Note: the PDK is modified. The flow below ran on IHP SG13G2 with a modified .lib file, in which the cells' delays, pin capacitances and power were randomly rescaled. The results are therefore not those of the original IHP SG13G2. The other PDK files (.lef, .gds, wire RC) are unchanged.

`src/rtl/down_timer.sv`:
```
// Loadable down-counting timer with prescaler, one-shot/periodic modes,
// a one-cycle expiry pulse and a sticky interrupt flag.
module down_timer #(
  parameter int WIDTH    = 8,
  parameter int PS_WIDTH = 4
) (
  input  logic                clock,
  input  logic                reset_n,
  input  logic                load,
  input  logic [WIDTH-1:0]    load_value,
  input  logic                start,
  input  logic                stop,
  input  logic                periodic,
  input  logic [PS_WIDTH-1:0] prescale,
  input  logic                irq_clear,
  output logic [WIDTH-1:0]    count,
  output logic                running,
  output logic                expired,
  output logic                irq
);

  typedef enum logic [1:0] {IDLE, RUN, DONE} state_t;

  state_t              state;
  logic [WIDTH-1:0]    reload;
  logic [PS_WIDTH-1:0] ps;
  logic                tick;
  logic                expiry;

  // Load and Stop both pre-empt counting for the cycle; Start is a no-op in RUN.
  assign tick    = (state == RUN) && !load && !stop && (ps >= prescale);
  assign expiry  = tick && (count == WIDTH'(1));
  assign running = (state == RUN);

  always_ff @(posedge clock or negedge reset_n) begin
    if (!reset_n) begin
      state   <= IDLE;
      count   <= '0;
      reload  <= '0;
      ps      <= '0;
      expired <= 1'b0;
      irq     <= 1'b0;
    end else begin
      expired <= expiry;
      irq     <= expiry | (irq & ~irq_clear);

      if (load) begin
        reload <= load_value;
        count  <= load_value;
        ps     <= '0;
        if (stop || load_value == '0)
          state <= IDLE;
        else if (start || state == RUN)
          state <= RUN;
        else
          state <= IDLE;
      end else if (stop) begin
        if (state == RUN)
          state <= IDLE;
      end else if (start && state != RUN) begin
        if (count != '0) begin
          state <= RUN;
          ps    <= '0;
        end else if (reload != '0) begin
          count <= reload;
          state <= RUN;
          ps    <= '0;
        end
      end else if (state == RUN) begin
        if (tick) begin
          ps <= '0;
          if (expiry) begin
            if (periodic) begin
              count <= reload;
            end else begin
              count <= '0;
              state <= DONE;
            end
          end else if (count > WIDTH'(1)) begin
            count <= count - 1'b1;
          end
        end else begin
          ps <= ps + 1'b1;
        end
      end
    end
  end

endmodule

```
`config.mk`:
```
export PLATFORM = ihp-sg13g2
export DESIGN_NAME = down_timer
export DESIGN_NICKNAME = d
export VERILOG_FILES = /design/src/rtl/down_timer.sv
export SDC_FILE = /design/constraint.sdc
export NUM_CORES = 1
export LEC_CHECK = 0
export ABC_AREA = 1
export BUFFER_PORTS_ARGS = -buffer_cell sg13g2_buf_4
export CAP_MARGIN = 20
export CORE_UTILIZATION = 30
export DETAILED_ROUTE_END_ITERATION = 8
export LIB_FILES = /design/modified/sg13g2_stdcell_typ_1p20V_25C.lib
export PLACE_DENSITY_LB_ADDON = 0.1
export SLEW_MARGIN = 20
export SYNTH_ARGS = -nofsm -noshare
export SYNTH_HDL_FRONTEND = slang
export SYNTH_SLANG_ARGS = --single-unit
```
`constraint.sdc`:
```
create_clock -name clock -period 1.1 [get_ports clock]
set_input_delay 0.055 -clock clock [delete_from_list [all_inputs] [get_ports clock]]
set_output_delay 0.055 -clock clock [all_outputs]
set_load 0.005 [all_outputs]
```
`ihp-sg13g2_excerpts/config.mk`:
```
# Some lines of ihp-sg13g2/config.mk
# The design's config.mk overrides what is set with ?=.
export DONT_USE_CELLS += \
sg13g2_lgcp_1 \
sg13g2_sighold \
sg13g2_slgcp_1 \
sg13g2_dfrbp_2
export CORE_MARGIN ?= 17.5
export PLACE_DENSITY ?= 0.65
export MIN_ROUTING_LAYER    ?= Metal2
export MAX_ROUTING_LAYER    ?= Metal5
```
`ihp-sg13g2_excerpts/tech.lef`:
```
# Some lines of ihp-sg13g2/lef/sg13g2_tech.lef
LAYER Metal2
  TYPE ROUTING ;
  DIRECTION VERTICAL ;
  PITCH 0.48 ;
  WIDTH 0.20 ;
END Metal2
LAYER Metal3
  TYPE ROUTING ;
  DIRECTION HORIZONTAL ;
  PITCH 0.42 ;
  WIDTH 0.20 ;
END Metal3
LAYER Metal4
  TYPE ROUTING ;
  DIRECTION VERTICAL ;
  PITCH 0.48 ;
  WIDTH 0.20 ;
END Metal4
LAYER Metal5
  TYPE ROUTING ;
  DIRECTION HORIZONTAL ;
  PITCH 0.42 ;
  WIDTH 0.20 ;
END Metal5
# Some lines of ihp-sg13g2/lef/sg13g2_stdcell.lef
SITE CoreSite
  CLASS CORE ;
  SIZE 0.48 BY 3.78 ;
END CoreSite
```
`ihp-sg13g2_excerpts/setRC.tcl`:
```
# Some lines of ihp-sg13g2/setRC.tcl
# kohm/um and pF/um, for estimates until the routed wires are extracted.
set_layer_rc -layer Metal2 -resistance 2.53519E-03 -capacitance 1.69121E-04
set_layer_rc -layer Metal3 -resistance 1.54329E-03 -capacitance 1.82832E-04
set_layer_rc -layer Metal4 -resistance 6.31424E-04 -capacitance 1.66454E-04
set_layer_rc -layer Metal5 -resistance 6.84051E-04 -capacitance 8.57431E-05
set_wire_rc -signal -resistance 2.07259E-03 -capacitance 1.73072E-04
set_wire_rc -clock -resistance 2.48603E-03 -capacitance 1.44812E-04
```
`ihp-sg13g2_excerpts/modified/cells.lib`:
```
/* modified .lib (not the original values) */
/* An excerpt, not the whole library; the values are the modified ones that the flow read. It holds,
   for a selection of cell families, the type with the most total area after synthesis (run 1). Some
   cells of the worst setup path after layout (run 1) are included. Some of that path's arcs have
   their delay table, with only the index points near the path's slews and loads. Further tables are
   examples, with their first few index points only. Other cells, attributes and tables are omitted.
   */
/* /design/modified/sg13g2_stdcell_typ_1p20V_25C.lib (modified) */
library (sg13g2_stdcell_typ_1p20V_25C) {
  delay_model : table_lookup;
  capacitive_load_unit (1,pf);
  leakage_power_unit : "1pW";
  time_unit : "1ns";
  voltage_unit : "1V";
  input_threshold_pct_fall : 50;
  input_threshold_pct_rise : 50;
  nom_voltage : 1.2;
  output_threshold_pct_fall : 50;
  output_threshold_pct_rise : 50;
  slew_lower_threshold_pct_fall : 20;
  slew_lower_threshold_pct_rise : 20;
  slew_upper_threshold_pct_fall : 80;
  slew_upper_threshold_pct_rise : 80;
  power_lut_template (POWER_7x7ds1) {
    variable_1 : input_transition_time;
    variable_2 : total_output_net_capacitance;
  }
  lu_table_template (TIMING_DELAY_7x7ds1) {
    variable_1 : input_net_transition;
    variable_2 : total_output_net_capacitance;
  }
  power_lut_template (passive_POWER_7x1ds1) {
    variable_1 : input_transition_time;
  }
  cell (sg13g2_a22oi_1) {
    area : 10.8486;
    cell_leakage_power : 159.695;
    pin (Y) {
      direction : "output";
      function : "!((A1*A2)+(B1*B2))";
      timing () {
        related_pin : "A1";
        timing_sense : negative_unate;
        timing_type : combinational;
        cell_rise (TIMING_DELAY_7x7ds1) {
          index_1 ("0.0186, 0.0966, 0.174");
          index_2 ("0.001, 0.0234");
          values ( \
            "0.0319044, 0.109474", \
            "0.0483965, 0.129125", \
            "0.0582038, 0.145482" \
          );
        }
      }
    }
    pin (A1) {
      direction : "input";
      capacitance : 0.00372433;
    }
    pin (A2) {
      direction : "input";
      capacitance : 0.00371483;
    }
    pin (B1) {
      direction : "input";
      capacitance : 0.00364544;
    }
    pin (B2) {
      direction : "input";
      capacitance : 0.00361847;
    }
  }
  cell (sg13g2_buf_1) {
    area : 7.2576;
    pin (X) {
      direction : "output";
      function : "A";
      timing () {
        related_pin : "A";
        timing_sense : positive_unate;
        timing_type : combinational;
        cell_fall (TIMING_DELAY_7x7ds1) {
          index_1 ("0.174, 0.3294");
          index_2 ("0.001, 0.0234, 0.039");
          values ( \
            "0.0906621, 0.140579, 0.170729", \
            "0.114144, 0.167347, 0.197415" \
          );
        }
      }
    }
    pin (A) {
      direction : "input";
      capacitance : 0.00219549;
    }
  }
  cell (sg13g2_buf_4) {
    area : 14.5152;
    cell_leakage_power : 536.393;
    pin (X) {
      direction : "output";
      function : "A";
    }
    pin (A) {
      direction : "input";
      capacitance : 0.00359109;
    }
  }
  cell (sg13g2_dfrbpq_1) {
    area : 48.9888;
    cell_leakage_power : 816.826;
    pin (Q) {
      direction : "output";
      function : "IQ";
      timing () {
        related_pin : "CLK";
        timing_sense : non_unate;
        timing_type : rising_edge;
        cell_fall (TIMING_DELAY_7x7ds1) {
          index_1 ("0.0186, 0.0966, 0.174");
          index_2 ("0.001, 0.0234");
          values ( \
            "0.112628, 0.152656", \
            "0.140083, 0.180203", \
            "0.158539, 0.198638" \
          );
        }
      }
    }
    pin (CLK) {
      direction : "input";
      capacitance : 0.0025758;
      internal_power () {
        rise_power (passive_POWER_7x1ds1) {
          index_1 ("0.0186, 0.0966");
          values ( \
            "0.00629668, 0.00607648" \
          );
        }
      }
    }
    pin (D) {
      direction : "input";
      capacitance : 0.00132025;
    }
    pin (RESET_B) {
      direction : "input";
      capacitance : 0.00473059;
    }
    ff (IQ,IQN) {
      clear : "RESET_B'";
      clocked_on : "CLK";
      next_state : "D";
    }
  }
  cell (sg13g2_inv_1) {
    area : 5.4432;
    cell_leakage_power : 61.1131;
    pin (Y) {
      direction : "output";
      function : "!(A)";
      timing () {
        related_pin : "A";
        timing_sense : negative_unate;
        timing_type : combinational;
        cell_rise (TIMING_DELAY_7x7ds1) {
          index_1 ("0.0186, 0.0966, 0.174");
          index_2 ("0.001, 0.0234, 0.039");
          values ( \
            "0.0187139, 0.0772562, 0.116605", \
            "0.0362484, 0.115915, 0.156831", \
            "0.045008, 0.146537, 0.192226" \
          );
        }
      }
      internal_power () {
        related_pin : "A";
        rise_power (POWER_7x7ds1) {
          index_1 ("0.0186, 0.0966, 0.174");
          index_2 ("0.001, 0.0234");
          values ( \
            "0.00107804, 0.0013863", \
            "0.00107772, 0.0012147", \
            "0.00120799, 0.00117516" \
          );
        }
      }
    }
    pin (A) {
      direction : "input";
      capacitance : 0.00286745;
    }
  }
  cell (sg13g2_mux2_1) {
    area : 18.144;
    cell_leakage_power : 302.997;
    pin (X) {
      direction : "output";
      function : "(!S*A0)+(S*A1)";
      timing () {
        related_pin : "A0";
        timing_sense : positive_unate;
        timing_type : combinational;
        cell_rise (TIMING_DELAY_7x7ds1) {
          index_1 ("0.0186, 0.0966");
          index_2 ("0.001, 0.0234");
          values ( \
            "0.0676534, 0.128128", \
            "0.0980647, 0.158824" \
          );
        }
      }
    }
    pin (A0) {
      direction : "input";
      capacitance : 0.0030308;
    }
    pin (A1) {
      direction : "input";
      capacitance : 0.00314422;
    }
    pin (S) {
      direction : "input";
      capacitance : 0.00550484;
    }
  }
  cell (sg13g2_nand2_1) {
    area : 7.2576;
    cell_leakage_power : 138.118;
    pin (Y) {
      direction : "output";
      function : "!(A*B)";
      timing () {
        related_pin : "A";
        timing_sense : negative_unate;
        timing_type : combinational;
        cell_rise (TIMING_DELAY_7x7ds1) {
          index_1 ("0.0186, 0.0966, 0.174");
          index_2 ("0.001, 0.0234, 0.039");
          values ( \
            "0.0120405, 0.046036, 0.0689509", \
            "0.023164, 0.0686419, 0.0923742", \
            "0.028715, 0.0865532, 0.11312" \
          );
        }
      }
      internal_power () {
        related_pin : "B";
        rise_power (POWER_7x7ds1) {
          index_1 ("0.0186, 0.0966");
          index_2 ("0.001, 0.0234");
          values ( \
            "0.00168797, 0.00181564", \
            "0.00155596, 0.00169785" \
          );
        }
      }
    }
    pin (A) {
      direction : "input";
      capacitance : 0.00227988;
    }
    pin (B) {
      direction : "input";
      capacitance : 0.00235271;
    }
  }
  cell (sg13g2_nand2_2) {
    area : 10.8864;
    pin (Y) {
      direction : "output";
      function : "!(A*B)";
      timing () {
        related_pin : "B";
        timing_sense : negative_unate;
        timing_type : combinational;
        cell_fall (TIMING_DELAY_7x7ds1) {
          index_1 ("0.0186, 0.0966");
          index_2 ("0.001, 0.0468");
          values ( \
            "0.0177761, 0.070588", \
            "0.0303984, 0.0901811" \
          );
        }
      }
    }
    pin (A) {
      direction : "input";
      capacitance : 0.00441738;
    }
    pin (B) {
      direction : "input";
      capacitance : 0.00451337;
    }
  }
  cell (sg13g2_nor2_2) {
    area : 10.8864;
    cell_leakage_power : 310.16;
    pin (Y) {
      direction : "output";
      function : "!(A+B)";
      timing () {
        related_pin : "A";
        timing_sense : negative_unate;
        timing_type : combinational;
        cell_rise (TIMING_DELAY_7x7ds1) {
          index_1 ("0.0186, 0.0966");
          index_2 ("0.001, 0.0234");
          values ( \
            "0.0386067, 0.104079", \
            "0.0614735, 0.13416" \
          );
        }
      }
    }
    pin (A) {
      direction : "input";
      capacitance : 0.00632562;
    }
    pin (B) {
      direction : "input";
      capacitance : 0.00610871;
    }
  }
  cell (sg13g2_o21ai_1) {
    area : 9.072;
    cell_leakage_power : 127.906;
    pin (Y) {
      direction : "output";
      function : "!((A1+A2)*B1)";
      timing () {
        related_pin : "A1";
        timing_sense : negative_unate;
        timing_type : combinational;
        cell_rise (TIMING_DELAY_7x7ds1) {
          index_1 ("0.0186, 0.0966, 0.174");
          index_2 ("0.001, 0.0234, 0.039");
          values ( \
            "0.0648363, 0.216918, 0.321054", \
            "0.0924879, 0.248351, 0.352762", \
            "0.110467, 0.275252, 0.380045" \
          );
        }
      }
    }
    pin (A1) {
      direction : "input";
      capacitance : 0.0030344;
    }
    pin (A2) {
      direction : "input";
      capacitance : 0.00300654;
    }
    pin (B1) {
      direction : "input";
      capacitance : 0.00288867;
    }
  }
  cell (sg13g2_xnor2_1) {
    area : 14.5152;
    cell_leakage_power : 206.453;
    pin (Y) {
      direction : "output";
      function : "!(A^B)";
      timing () {
        related_pin : "A";
        timing_sense : non_unate;
        timing_type : combinational;
        cell_rise (TIMING_DELAY_7x7ds1) {
          index_1 ("0.0186, 0.0966, 0.174");
          index_2 ("0.001, 0.0234, 0.039");
          values ( \
            "0.0522203, 0.178958, 0.265293", \
            "0.0786603, 0.20984, 0.296524", \
            "0.0950853, 0.236512, 0.323945" \
          );
        }
      }
    }
    pin (A) {
      direction : "input";
      capacitance : 0.00640884;
    }
    pin (B) {
      direction : "input";
      capacitance : 0.00580067;
    }
  }
}
```
(results with the modified .lib)
-- Use of the excerpt's cells after synthesis (run 1)
- cells by type (cell ; count ; area of all instances (um2)):
    dfrbpq_1 ; 24 ; 1175.7
    nand2_1 ; 83 ; 602.4
    inv_1 ; 45 ; 244.9
    nand2_2 ; 17 ; 185.1
    a22oi_1 ; 8 ; 86.8
    o21ai_1 ; 9 ; 81.6
    xnor2_1 ; 4 ; 58.1
    nor2_2 ; 4 ; 43.5
    buf_4 ; 2 ; 29.0
    buf_1 ; 3 ; 21.8
    mux2_1 ; 1 ; 18.1
    types not in the excerpt (14) ; 58 ; 587.9
    total ; 258 ; 3135.0

-- Slew, load and delay along the final worst setup path (run 1)
Extracted parasitics: loads include the wires, and delays are computed at the effective capacitance, not at the whole load.
- path kind: flip-flop to flip-flop
- clock arrival at the launching flip-flop: 0.1605 ns
- arc by arc (cell ; arc ; edge in and out ; wire delay to the input (ns) ; input transition (ns) ; load (pF) ; cell delay (ns) ; arrival at the output (ns)):
    dfrbpq_1 ; CLK->Q ; rise->fall ; 0.0000 ; 0.0385 ; 0.0233 ; 0.1593 ; 0.3198
    nor2_2 ; A->Y ; fall->rise ; 0.0003 ; 0.0566 ; 0.0221 ; 0.1145 ; 0.4347
    nand2b_2 ; B->Y ; rise->fall ; 0.0003 ; 0.1077 ; 0.0107 ; 0.0406 ; 0.4756
    nor2_2 ; A->Y ; fall->rise ; 0.0001 ; 0.0302 ; 0.0138 ; 0.0798 ; 0.5555
    nand3_1 ; C->Y ; rise->fall ; 0.0001 ; 0.0712 ; 0.0111 ; 0.0725 ; 0.6281
    nand2_1 ; B->Y ; fall->rise ; 0.0000 ; 0.0636 ; 0.0050 ; 0.0289 ; 0.6570
    nand3_1 ; A->Y ; rise->fall ; 0.0000 ; 0.0218 ; 0.0488 ; 0.1761 ; 0.8332
    buf_1 ; A->X ; fall->fall ; 0.0004 ; 0.2182 ; 0.0090 ; 0.1154 ; 0.9490
    nand2_1 ; A->Y ; fall->rise ; 0.0001 ; 0.0362 ; 0.0055 ; 0.0219 ; 0.9710
    nand2_2 ; B->Y ; rise->fall ; 0.0000 ; 0.0212 ; 0.0018 ; 0.0191 ; 0.9902
- arrival: 0.9902 ns
- data required time: 1.1827 ns
- slack: 0.1925 ns

(results with the modified .lib)
==> impl_metrics.py, run 1 <==
metrics = {
    "clocking": {
        "root_buffer": "buf_4",
        "clock_sinks": 24,
        "clkTransAtPathRegs_ns": 0.04,
        "cts_buffer_depth": 2,
        "clock_latency_ns": 0.16,
        "postCtsSetupBuffers": 0,
        "cts_tree": "built",
        "cts_buffers": 5,
        "ctsHoldBuffers": 0,
        "cts.htree.levels": 2,
        "cts_resized": 0,
    },
    "timing": {
        "max_freq_mhz": 1100,
        "tightest_slew_ns": 0.218,
        "whs_ns": 0.0142,
        "slew_viol_final": 0,
        "drv_fanout": 0,
        "setup_tns_ns": 0,
        "grt_setup_unrepaired": "false",
        "finalCriticalPeriod_ns": 0.908,
        "hold_viol": 0,
        "relSlewSlack_pct": 91.3,
        "timing.final.crit_share_pct": 82.5,
        "final.setup_skew_ns": 0.00175,
        "setup_viol": 0,
        "finalWorstSetupSlack_ns": 0.192,
    },
    "detailed_routing": {
        "drt-metal2-wl_um": 3000,
        "first_pass_iters": 4,
        "drt_iter0_markers": 54,
        "wl_per_cell_um": 20.2,
        "viasPerCell": 5.39,
        "vias": 1616,
        "wl_um": 6070,
        "wl_metal3_um": 3050,
        "route.metal4.wl_um": 25,
        "drtAntennaViolNets": 0,
        "drc": 0,
    },
    "yosys": {
        "synth-simple-area-share_pct": 39.8,
        "ys_ff_latch": 24,
        "syn_area_mm2": 0.00314,
        "synth_mux_area_share_pct": 0.579,
        "netlist_instances": 258,
        "synth_fp_nets": 277,
        "synth-xor-area-share_pct": 2.78,
        "synth_compound_area_share_pct": 8.09,
        "synth_comb_area_leader": "simple AND/OR/NAND/NOR gates",
        "ys_seq_area_share_pct": 37.5,
        "synth_warnings": 1,
        "avgSynthCellArea_um2": 12.2,
        "synth_cell_types": 25,
    },
    "power": {
        "p_per_area_mw_per_mm2": 533,
        "p_leak_nw": 639,
        "p_total_w": 0.00195,
        "ir_drop_v": 0.00572,
    },
    "final_layout": {
        "layout-drive-gt1-share_pct": 19.7,
        "num_antenna_cells": 0,
        "layout.cells.most_common": "nand2_1",
        "syn_to_final_growth_pct": 16.6,
        "num-nets-final": 321,
        "fill_cells": 686,
        "final_cell_mix": "nand2_1 (83), inv_1 (45), buf_4 (34)",
        "stdcell_area_mm2": 0.00365,
    },
    "setup_path": {
        "critical_path.max_stage_delay_ns": 0.18,
        "cpMaxStageDelayCell": "nand3_1",
        "crit_chain": "nor2_2 > nand2b_2 > nor2_2 > nand3_1 > nand2_1 > nand3_1 > buf_1 > nand2_1 > nand2_2",
        "cp-end-kind": "register",
        "path_class": "register to register",
        "critPathRequiredTime_ns": 1.18,
        "crit_path_start_kind": "register",
        "critPathMaxFanout": 7,
        "path_delay_family": "simple AND/OR/NAND/NOR gates",
        "path_buf_inv": 1,
        "cp.arrival_ns": 0.99,
    },
    "run_status": {
        "status": "completed",
    },
    "floorplan": {
        "die-area_mm2": 0.0188,
        "fp.dieW_um": 137,
        "io_pins": 30,
        "die_h_um": 137,
        "n_tap_cell": 0,
        "fp-row-count": 26,
        "core_mm2": 0.0100,
        "start_util_pct": 31.3,
    },
    "global_routing": {
        "grt_pass1_vias": 1749,
        "antenna_found_initial": 0,
        "grt_pass1_wl_um": 9810,
        "grt_overflow": 0,
        "grt_use_total_pct": 4.52,
        "grt_max_degree": 9,
    },
    "place": {
        "port_buffers": 29,
        "dp_hpwl_um": 5080,
        "pre_cts_slack_ns": 0.180,
        "gp_congestion": 0.485,
        "place_area_mm2": 0.00358,
    },
    "job": {
        "drv_cap": 0,
    },
    "min_path": {
        "hold_class": "input port to register",
    },
}
==> flip-flops by register name (all words and copies together), names as in the netlist <==
name	flops
state	2
expired	1
count	8
ps	4
reload	8
irq	1
==> cell usage after synthesis, drive strengths merged <==
library cell	count	area (µm²)
a21o	1	12.7
a21oi	8	72.6
a22oi	8	86.8
buf	7	83.5
dfrbpq	24	1180
inv	47	270
mux2	1	18.1
nand2	100	787
nand2b	11	105
nand3	14	127
nand4	10	109
nor2	9	79.8
nor3	1	16.3
nor4	2	21.8
o21ai	9	81.6
xnor2	4	58.1
xor2	2	29.0
==> worst reg2reg max path, stage delays in order (launching register included) <==
cell and delay, ns:
dfrbpq_1 0.16, nor2_2 0.11, nand2b_2 0.04, nor2_2 0.08, nand3_1 0.07, nand2_1 0.03
nand3_1 0.18, buf_1 0.12, nand2_1 0.02, nand2_2 0.02
==> routing by layer <==
layer	vias to the layer above	part of all wire, %	GRT usage [%]
Metal5	-	0	0
Metal4	0	0.41	0
Metal3	8	50	8.32
Metal1	911	-	-
Metal2	697	49	9.89
==> final cells by class <==
cell class / instances / area (µm²) / area share, %
Multi-Input combinational cell: 180 / 1610 / 43.9
Timing Repair Buffer: 44 / 530 / 14.5
Inverter: 47 / 270 / 7.40
Clock buffer: 5 / 72.6 / 1.99
Sequential cell: 24 / 1180 / 32.2
==> where the power goes <==
group          switching [W]  internal (W)  total (W)
logic               0.000423      0.000309   0.000732
registers           0.000134      0.000804   0.000937
clock network       0.000180     0.0000990   0.000280
==> through the flow <==
step | utilization [%] | cells
2_1_floorplan | - | 258
3_3_place_gp | 35.8 | 295
3_5_place_dp | 35.8 | 295
4_1_cts | 36.5 | 300
5_1_grt | 36.5 | 300
6_report | 36.5 | 300
==> logic make-up (layout without fill, tap and decap cells) <==
| logic type | count (synthesis) | count (layout) |
|---|---|---|
| AOI/OAI and AO/OA | 26 | 26 |
| xor gates and xnor gates | 6 | 6 |
| buffers and inverters | 54 | 96 |
| DFF | 24 | 24 |
| muxes | 1 | 1 |
| and+or+nand+nor | 147 | 147 |
==> worst paths after layout <==
| kind | start | to | slack (ns) | cells past startpoint |
|---|---|---|---|---|
| setup / recovery | count[4] | count[7] | 0.19 | 9 |
| hold / removal | irq_clear | irq | 0.01 | 2 |
| setup reg to reg | count[4] | count[7] | 0.19 | 9 |
| hold reg to reg | state[1] | state[1] | 0.19 | 2 |
| max in group asynchronous | reset_n | ps[1] | 0.81 | 2 |
| min in group asynchronous | reset_n | count[1] | 0.06 | 1 |
Note: power is estimated with default switching activity, not from simulation.
==> inputs of run 2 (changes only) <==
==> constraint.sdc (replaced) <==
create_clock -name clock -period 0.8 [get_ports clock]
set_input_delay 0.04 -clock clock [delete_from_list [all_inputs] [get_ports clock]]
set_output_delay 0.04 -clock clock [all_outputs]
set_load 0.005 [all_outputs]
(results with the modified .lib)
==> run 2 against run 1 <==
Critical path depth rose by 1. First-iteration DRC count rose by 17%. Count of clock-buffer cells in the layout did not move. Flip-flop and latch count did not move. Utilization rose by 2.0 points. Power rose by 42%. Final cell count rose by 5.7%. Critical endpoint is now count[2]. Largest power group unchanged.
==> impl_metrics.py, run 2 (synthesized netlist as in run 1, its figures left out) <==
metrics = {
    "run_status": {
        "status": "completed",
    },
    "setup_path": {
        "r2r_setup_slack_ns": 0.06,
        "path_class": "register to register",
        "cpMostUsedCell": "nand2_2",
        "critical_path.max_stage_delay_ns": 0.13,
        "cp-end-kind": "register",
        "worstReg2RegStart": "state[1]",
        "ff2ff_path_depth": 10,
        "critPathMaxFanout": 8,
        "critPathRequiredTime_ns": 0.88,
        "regToRegEndpoint": "count[2]",
        "cpMaxStageDelayCell": "dfrbpq_1",
        "crit_chain": "inv_1 > nand2_2 > nor3_2 > nand3_1 > nand2_1 > nand3_1 > buf_8 > inv_8 > nand2_2 > nand2_2",
        "cp.arrival_ns": 0.81,
        "crit_path_start_kind": "register",
    },
    "place": {
        "placedCellCount": 308,
        "dp_hpwl_um": 5150,
        "gp_congestion": 0.484,
        "port_buffers": 29,
        "place_area_mm2": 0.00372,
    },
    "final_layout": {
        "reg_top3": "count (8), reload (8), ps (4)",
        "layout.cells.most_common": "nand2_1",
        "final_cell_mix": "nand2_1 (82), inv_1 (45), buf_4 (35)",
        "syn_to_final_growth_pct": 22.9,
        "post-route-util_pct": 38.5,
        "layout-drive-gt1-share_pct": 20.5,
        "num-nets-final": 338,
        "layout.cells.non_filler": 317,
        "fill_cells": 681,
        "stdcell_area_mm2": 0.00385,
        "num_antenna_cells": 0,
    },
    "power": {
        "ir_drop_v": 0.0105,
        "p_total_w": 0.00277,
        "p_per_area_mw_per_mm2": 720,
        "p_leak_nw": 622,
    },
    "floorplan": {
        "start_util_pct": 31.3,
        "n_tap_cell": 0,
        "fp.dieW_um": 137,
        "fp-row-count": 26,
        "die_h_um": 137,
        "die-area_mm2": 0.0188,
        "io_pins": 30,
        "core_mm2": 0.0100,
    },
    "clocking": {
        "clock_sinks": 24,
        "clkTransAtPathRegs_ns": 0.04,
        "clock_latency_ns": 0.16,
        "cts_buffers": 5,
        "cts.htree.levels": 2,
        "cts_buffer_depth": 2,
        "cts_tree": "built",
        "root_buffer": "buf_4",
    },
    "global_routing": {
        "grt_max_degree": 9,
        "grt_overflow": 0,
        "antenna_found_initial": 0,
        "grt_pass1_wl_um": 10400,
        "grt_use_total_pct": 4.74,
        "grt_pass1_vias": 1862,
    },
    "timing": {
        "slew_viol_final": 0,
        "finalCriticalPeriod_ns": 0.736,
        "drv_fanout": 0,
        "timing.final.crit_share_pct": 91.9,
        "hold_viol": 0,
        "final.setup_skew_ns": 0.00324,
        "max_freq_mhz": 1360,
        "setup_viol": 0,
        "whs_ns": 0.00876,
        "relSlewSlack_pct": 92.0,
        "tightest_slew_ns": 0.200,
    },
    "detailed_routing": {
        "drc": 0,
        "drt_iter0_markers": 63,
        "first_pass_iters": 4,
        "wl_um": 6190,
        "wl_per_cell_um": 19.5,
        "vias": 1670,
        "viasPerCell": 5.27,
        "drtAntennaViolNets": 0,
    },
    "min_path": {
        "whs_path_depth": 3,
        "hold_path_end": "reload[6]",
        "hold_class": "input port to register",
        "hold_start": "load_value[6]",
    },
    "job": {
        "drv_cap": 0,
    },
}
[run 2: cell count changes in the layout (fill, tap and decap cells not counted)]
cell           delta
nor2_2            +1
nor2_1            -1
nand2_2           +1
buf_4             +1
nand2_1           -1
buf_8             +2
buf_2             +1
dlygate4sd3_1     +3
buf_1            +10
[run 2: worst max path at each step]
stage	slack, ns	end	startpoint	depth (start not counted)
floorplan	0.07	count[0]	count[4]	10
global placement	0.06	count[7]	state[1]	8
detailed placement	0.05	count[7]	state[1]	8
CTS	0.04	count[3]	state[1]	10
global route	-0.007	count[2]	state[1]	10
finish	0.06	count[2]	state[1]	10
[run 2: through the flow]
| stage | TNS [ns] | setup WS [ns] |
|---|---|---|
| after floorplan | 0 | 0.0741 |
| after global placement | 0 | 0.0635 |
| after detailed placement | 0 | 0.0494 |
| after CTS | 0 | 0.0434 |
| after global routing | -0.0235 | -0.00740 |
| final | 0 | 0.0645 |
[run 2: report_power, final]
group | switching [W] | total, W | internal [W]
clock network | 0.000237 | 0.000374 | 0.000136
registers | 0.000104 | 0.00121 | 0.00110
logic | 0.000705 | 0.00119 | 0.000487
[run 2: layer usage]
layer | track usage (%) | up-vias | wire, µm
Metal4 | 0 | 0 | 21
Metal2 | 10.4 | 720 | 3090
Metal3 | 8.69 | 5 | 3080
Metal1 | - | 945 | -
Metal5 | 0 | - | 0
[run 2: final cells by class]
type	count	area (µm²)	area share, %
inverter	47	270	7.02
clock buffer	5	72.6	1.88
sequential	24	1180	30.5
timing repair buffer	61	722	18.7
multi-input combinational	180	1610	41.9
[run 2: critical path, delay by kind of cell (launching register included)]
kind	cells	cell delay, ns
and+or+nand+nor	7	0.37
DFF	1	0.13
buffers and inverters	3	0.15
[run 2: repair_timing]
item,CTS,global route
hold buffers,3,0
setup endpoints to repair,0,9
gates resized for setup,0,3
hold endpoints to repair,3,0
setup buffers,0,1
==> inputs of run 3 (changes only) <==
--- a/config.mk
+++ b/config.mk
@@ -9,6 +9,7 @@
 export BUFFER_PORTS_ARGS = -buffer_cell sg13g2_buf_4
 export CAP_MARGIN = 20
 export CORE_UTILIZATION = 30
+export CTS_CLUSTER_DIAMETER = 30
 export DETAILED_ROUTE_END_ITERATION = 8
 export LIB_FILES = /design/modified/sg13g2_stdcell_typ_1p20V_25C.lib
 export PLACE_DENSITY_LB_ADDON = 0.1
==> constraint.sdc (replaced) <==
create_clock -name clock -period 0.83 [get_ports clock]
set_input_delay 0.0415 -clock clock [delete_from_list [all_inputs] [get_ports clock]]
set_output_delay 0.0415 -clock clock [all_outputs]
set_load 0.005 [all_outputs]
(results with the modified .lib)
==> run 3 against run 2 <==
Sequential power shrank 3%. Count of clock-buffer cells in the layout unchanged. Largest cell class unchanged. Worst hold slack worse by 0.00087 ns. Flip-flop and latch count did not move. Global-route usage about the same. Power decreased by 4.2%. Critical path type unchanged.
==> impl_metrics.py, run 3 (synthesized netlist as in run 1, its figures left out) <==
metrics = {
    "setup_path": {
        "cpMostUsedCell": "nand2_2",
        "cp-end-kind": "register",
        "path_class": "register to register",
        "cp.arrival_ns": 0.85,
        "critPathRequiredTime_ns": 0.91,
        "crit_path_start_kind": "register",
        "critPathMaxFanout": 8,
        "critical_path.max_stage_delay_ns": 0.13,
        "crit_chain": "inv_1 > nand2_2 > nor3_2 > buf_1 > nand2_1 > nand2_1 > nand3_1 > buf_4 > inv_8 > nand2_2 > nand2_2",
        "cpMaxStageDelayCell": "dfrbpq_1",
    },
    "place": {
        "port_buffers": 29,
        "placedCellCount": 306,
        "gp_congestion": 0.483,
        "dp_hpwl_um": 5100,
        "place_area_mm2": 0.00367,
    },
    "min_path": {
        "hold_class": "input port to register",
    },
    "timing": {
        "finalCriticalPeriod_ns": 0.771,
        "timing.final.crit_share_pct": 92.9,
        "hold_viol": 0,
        "slew_viol_final": 0,
        "setup_tns_ns": 0,
        "setup_viol": 0,
        "tightest_slew_ns": 0.204,
        "max_freq_mhz": 1300,
        "relSlewSlack_pct": 91.8,
        "drv_fanout": 0,
        "final.setup_skew_ns": 0.000963,
    },
    "final_layout": {
        "multiInputGateArea_mm2": 0.00161,
        "syn_to_final_growth_pct": 22.2,
        "num-nets-final": 336,
        "seq_area_mm2": 0.00118,
        "stdcell_area_mm2": 0.00383,
        "final_cell_mix": "nand2_1 (82), inv_1 (45), buf_4 (36)",
        "layout.cells.non_filler": 315,
        "fill_cells": 683,
        "layout.cells.most_common": "nand2_1",
        "layout-drive-gt1-share_pct": 21.0,
        "reg_top3": "count (8), reload (8), ps (4)",
        "num_antenna_cells": 0,
    },
    "detailed_routing": {
        "drc": 0,
        "viasPerCell": 5.20,
        "wl_um": 6210,
        "drt_iter0_markers": 53,
        "drtAntennaViolNets": 0,
        "wl_per_cell_um": 19.7,
        "first_pass_iters": 4,
        "vias": 1639,
    },
    "clocking": {
        "cts_tree": "built",
        "cts.htree.levels": 2,
        "root_buffer": "buf_4",
        "clock_sinks": 24,
        "clkTransAtPathRegs_ns": 0.04,
        "cts_buffers": 5,
        "clock_latency_ns": 0.16,
        "cts_buffer_depth": 2,
    },
    "power": {
        "p_leak_nw": 625,
        "p_per_area_mw_per_mm2": 694,
        "ir_drop_v": 0.0117,
    },
    "global_routing": {
        "grt_max_degree": 9,
        "antenna_found_initial": 0,
        "grt_pass1_vias": 1763,
        "grt_pass1_wl_um": 10200,
        "grt_use_total_pct": 4.71,
        "grt_overflow": 0,
    },
    "floorplan": {
        "die-area_mm2": 0.0188,
        "die_h_um": 137,
        "fp-row-count": 26,
        "fp.dieW_um": 137,
        "n_tap_cell": 0,
        "core_mm2": 0.0100,
        "start_util_pct": 31.3,
        "io_pins": 30,
    },
    "job": {
        "drv_cap": 0,
    },
    "run_status": {
        "status": "completed",
    },
}
-- run 3: worst max-delay path, delay by kind of cell, from the launching register on --
kind | cells | cell delay (ns)
simple gates | 7 | 0.32
buf+inv | 4 | 0.25
flops | 1 | 0.13
-- run 3: final timing paths --
path | from | depth (start not counted) | slack, ns | endpoint
max | state[1] | 11 | 0.06 | count[3]
min | load_value[5] | 3 | 0.008 | reload[5]
max reg2reg | state[1] | 11 | 0.06 | count[3]
min reg2reg | state[1] | 2 | 0.19 | state[1]
max in group asynchronous | reset_n | 2 | 0.54 | ps[2]
min in group asynchronous | reset_n | 1 | 0.05 | reload[0]
-- run 3: metal layers --
layer | wire length [µm] | vias up | track usage (%)
Metal5 | 0 | - | 0
Metal4 | 18 | 0 | 0
Metal3 | 3000 | 4 | 8.49
Metal2 | 3190 | 696 | 10.6
Metal1 | - | 939 | -
-- run 3: where the power goes --
part / switching (W) / internal, W
clock: 0.000246 / 0.000131
combinational: 0.000650 / 0.000456
sequential: 0.000108 / 0.00107
-- run 3: area by class of cell --
cell class	instances	share of cell area, %
repair buffers	59	18.2
inverters	47	7.05
multi-input cells	180	42.1
flip-flops and latches	24	30.7
clock buffers	5	1.89
-- run 3: timing repair --
| action | in CTS | in global routing |
|---|---|---|
| endpoints found under the hold margin | 1 | 2 |
| setup endpoints to repair | 0 | 8 |
| gates resized for setup | 0 | 7 |
| setup buffers | 0 | 1 |
| hold buffers | 1 | 2 |
-- run 3: through the flow --
stage,util (%),setup WS [ns],hold WS (ns),total power [W]
2_1_floorplan,-,0.104,0.103,0.00185
3_3_place_gp,36.7,0.0715,0.168,0.00229
3_5_place_dp,36.7,0.0593,0.171,0.00228
4_1_cts,37.6,0.0444,0.000483,0.00269
5_1_grt,38.3,-0.00349,0.00281,0.00293
6_report,38.3,0.0590,0.00789,0.00266
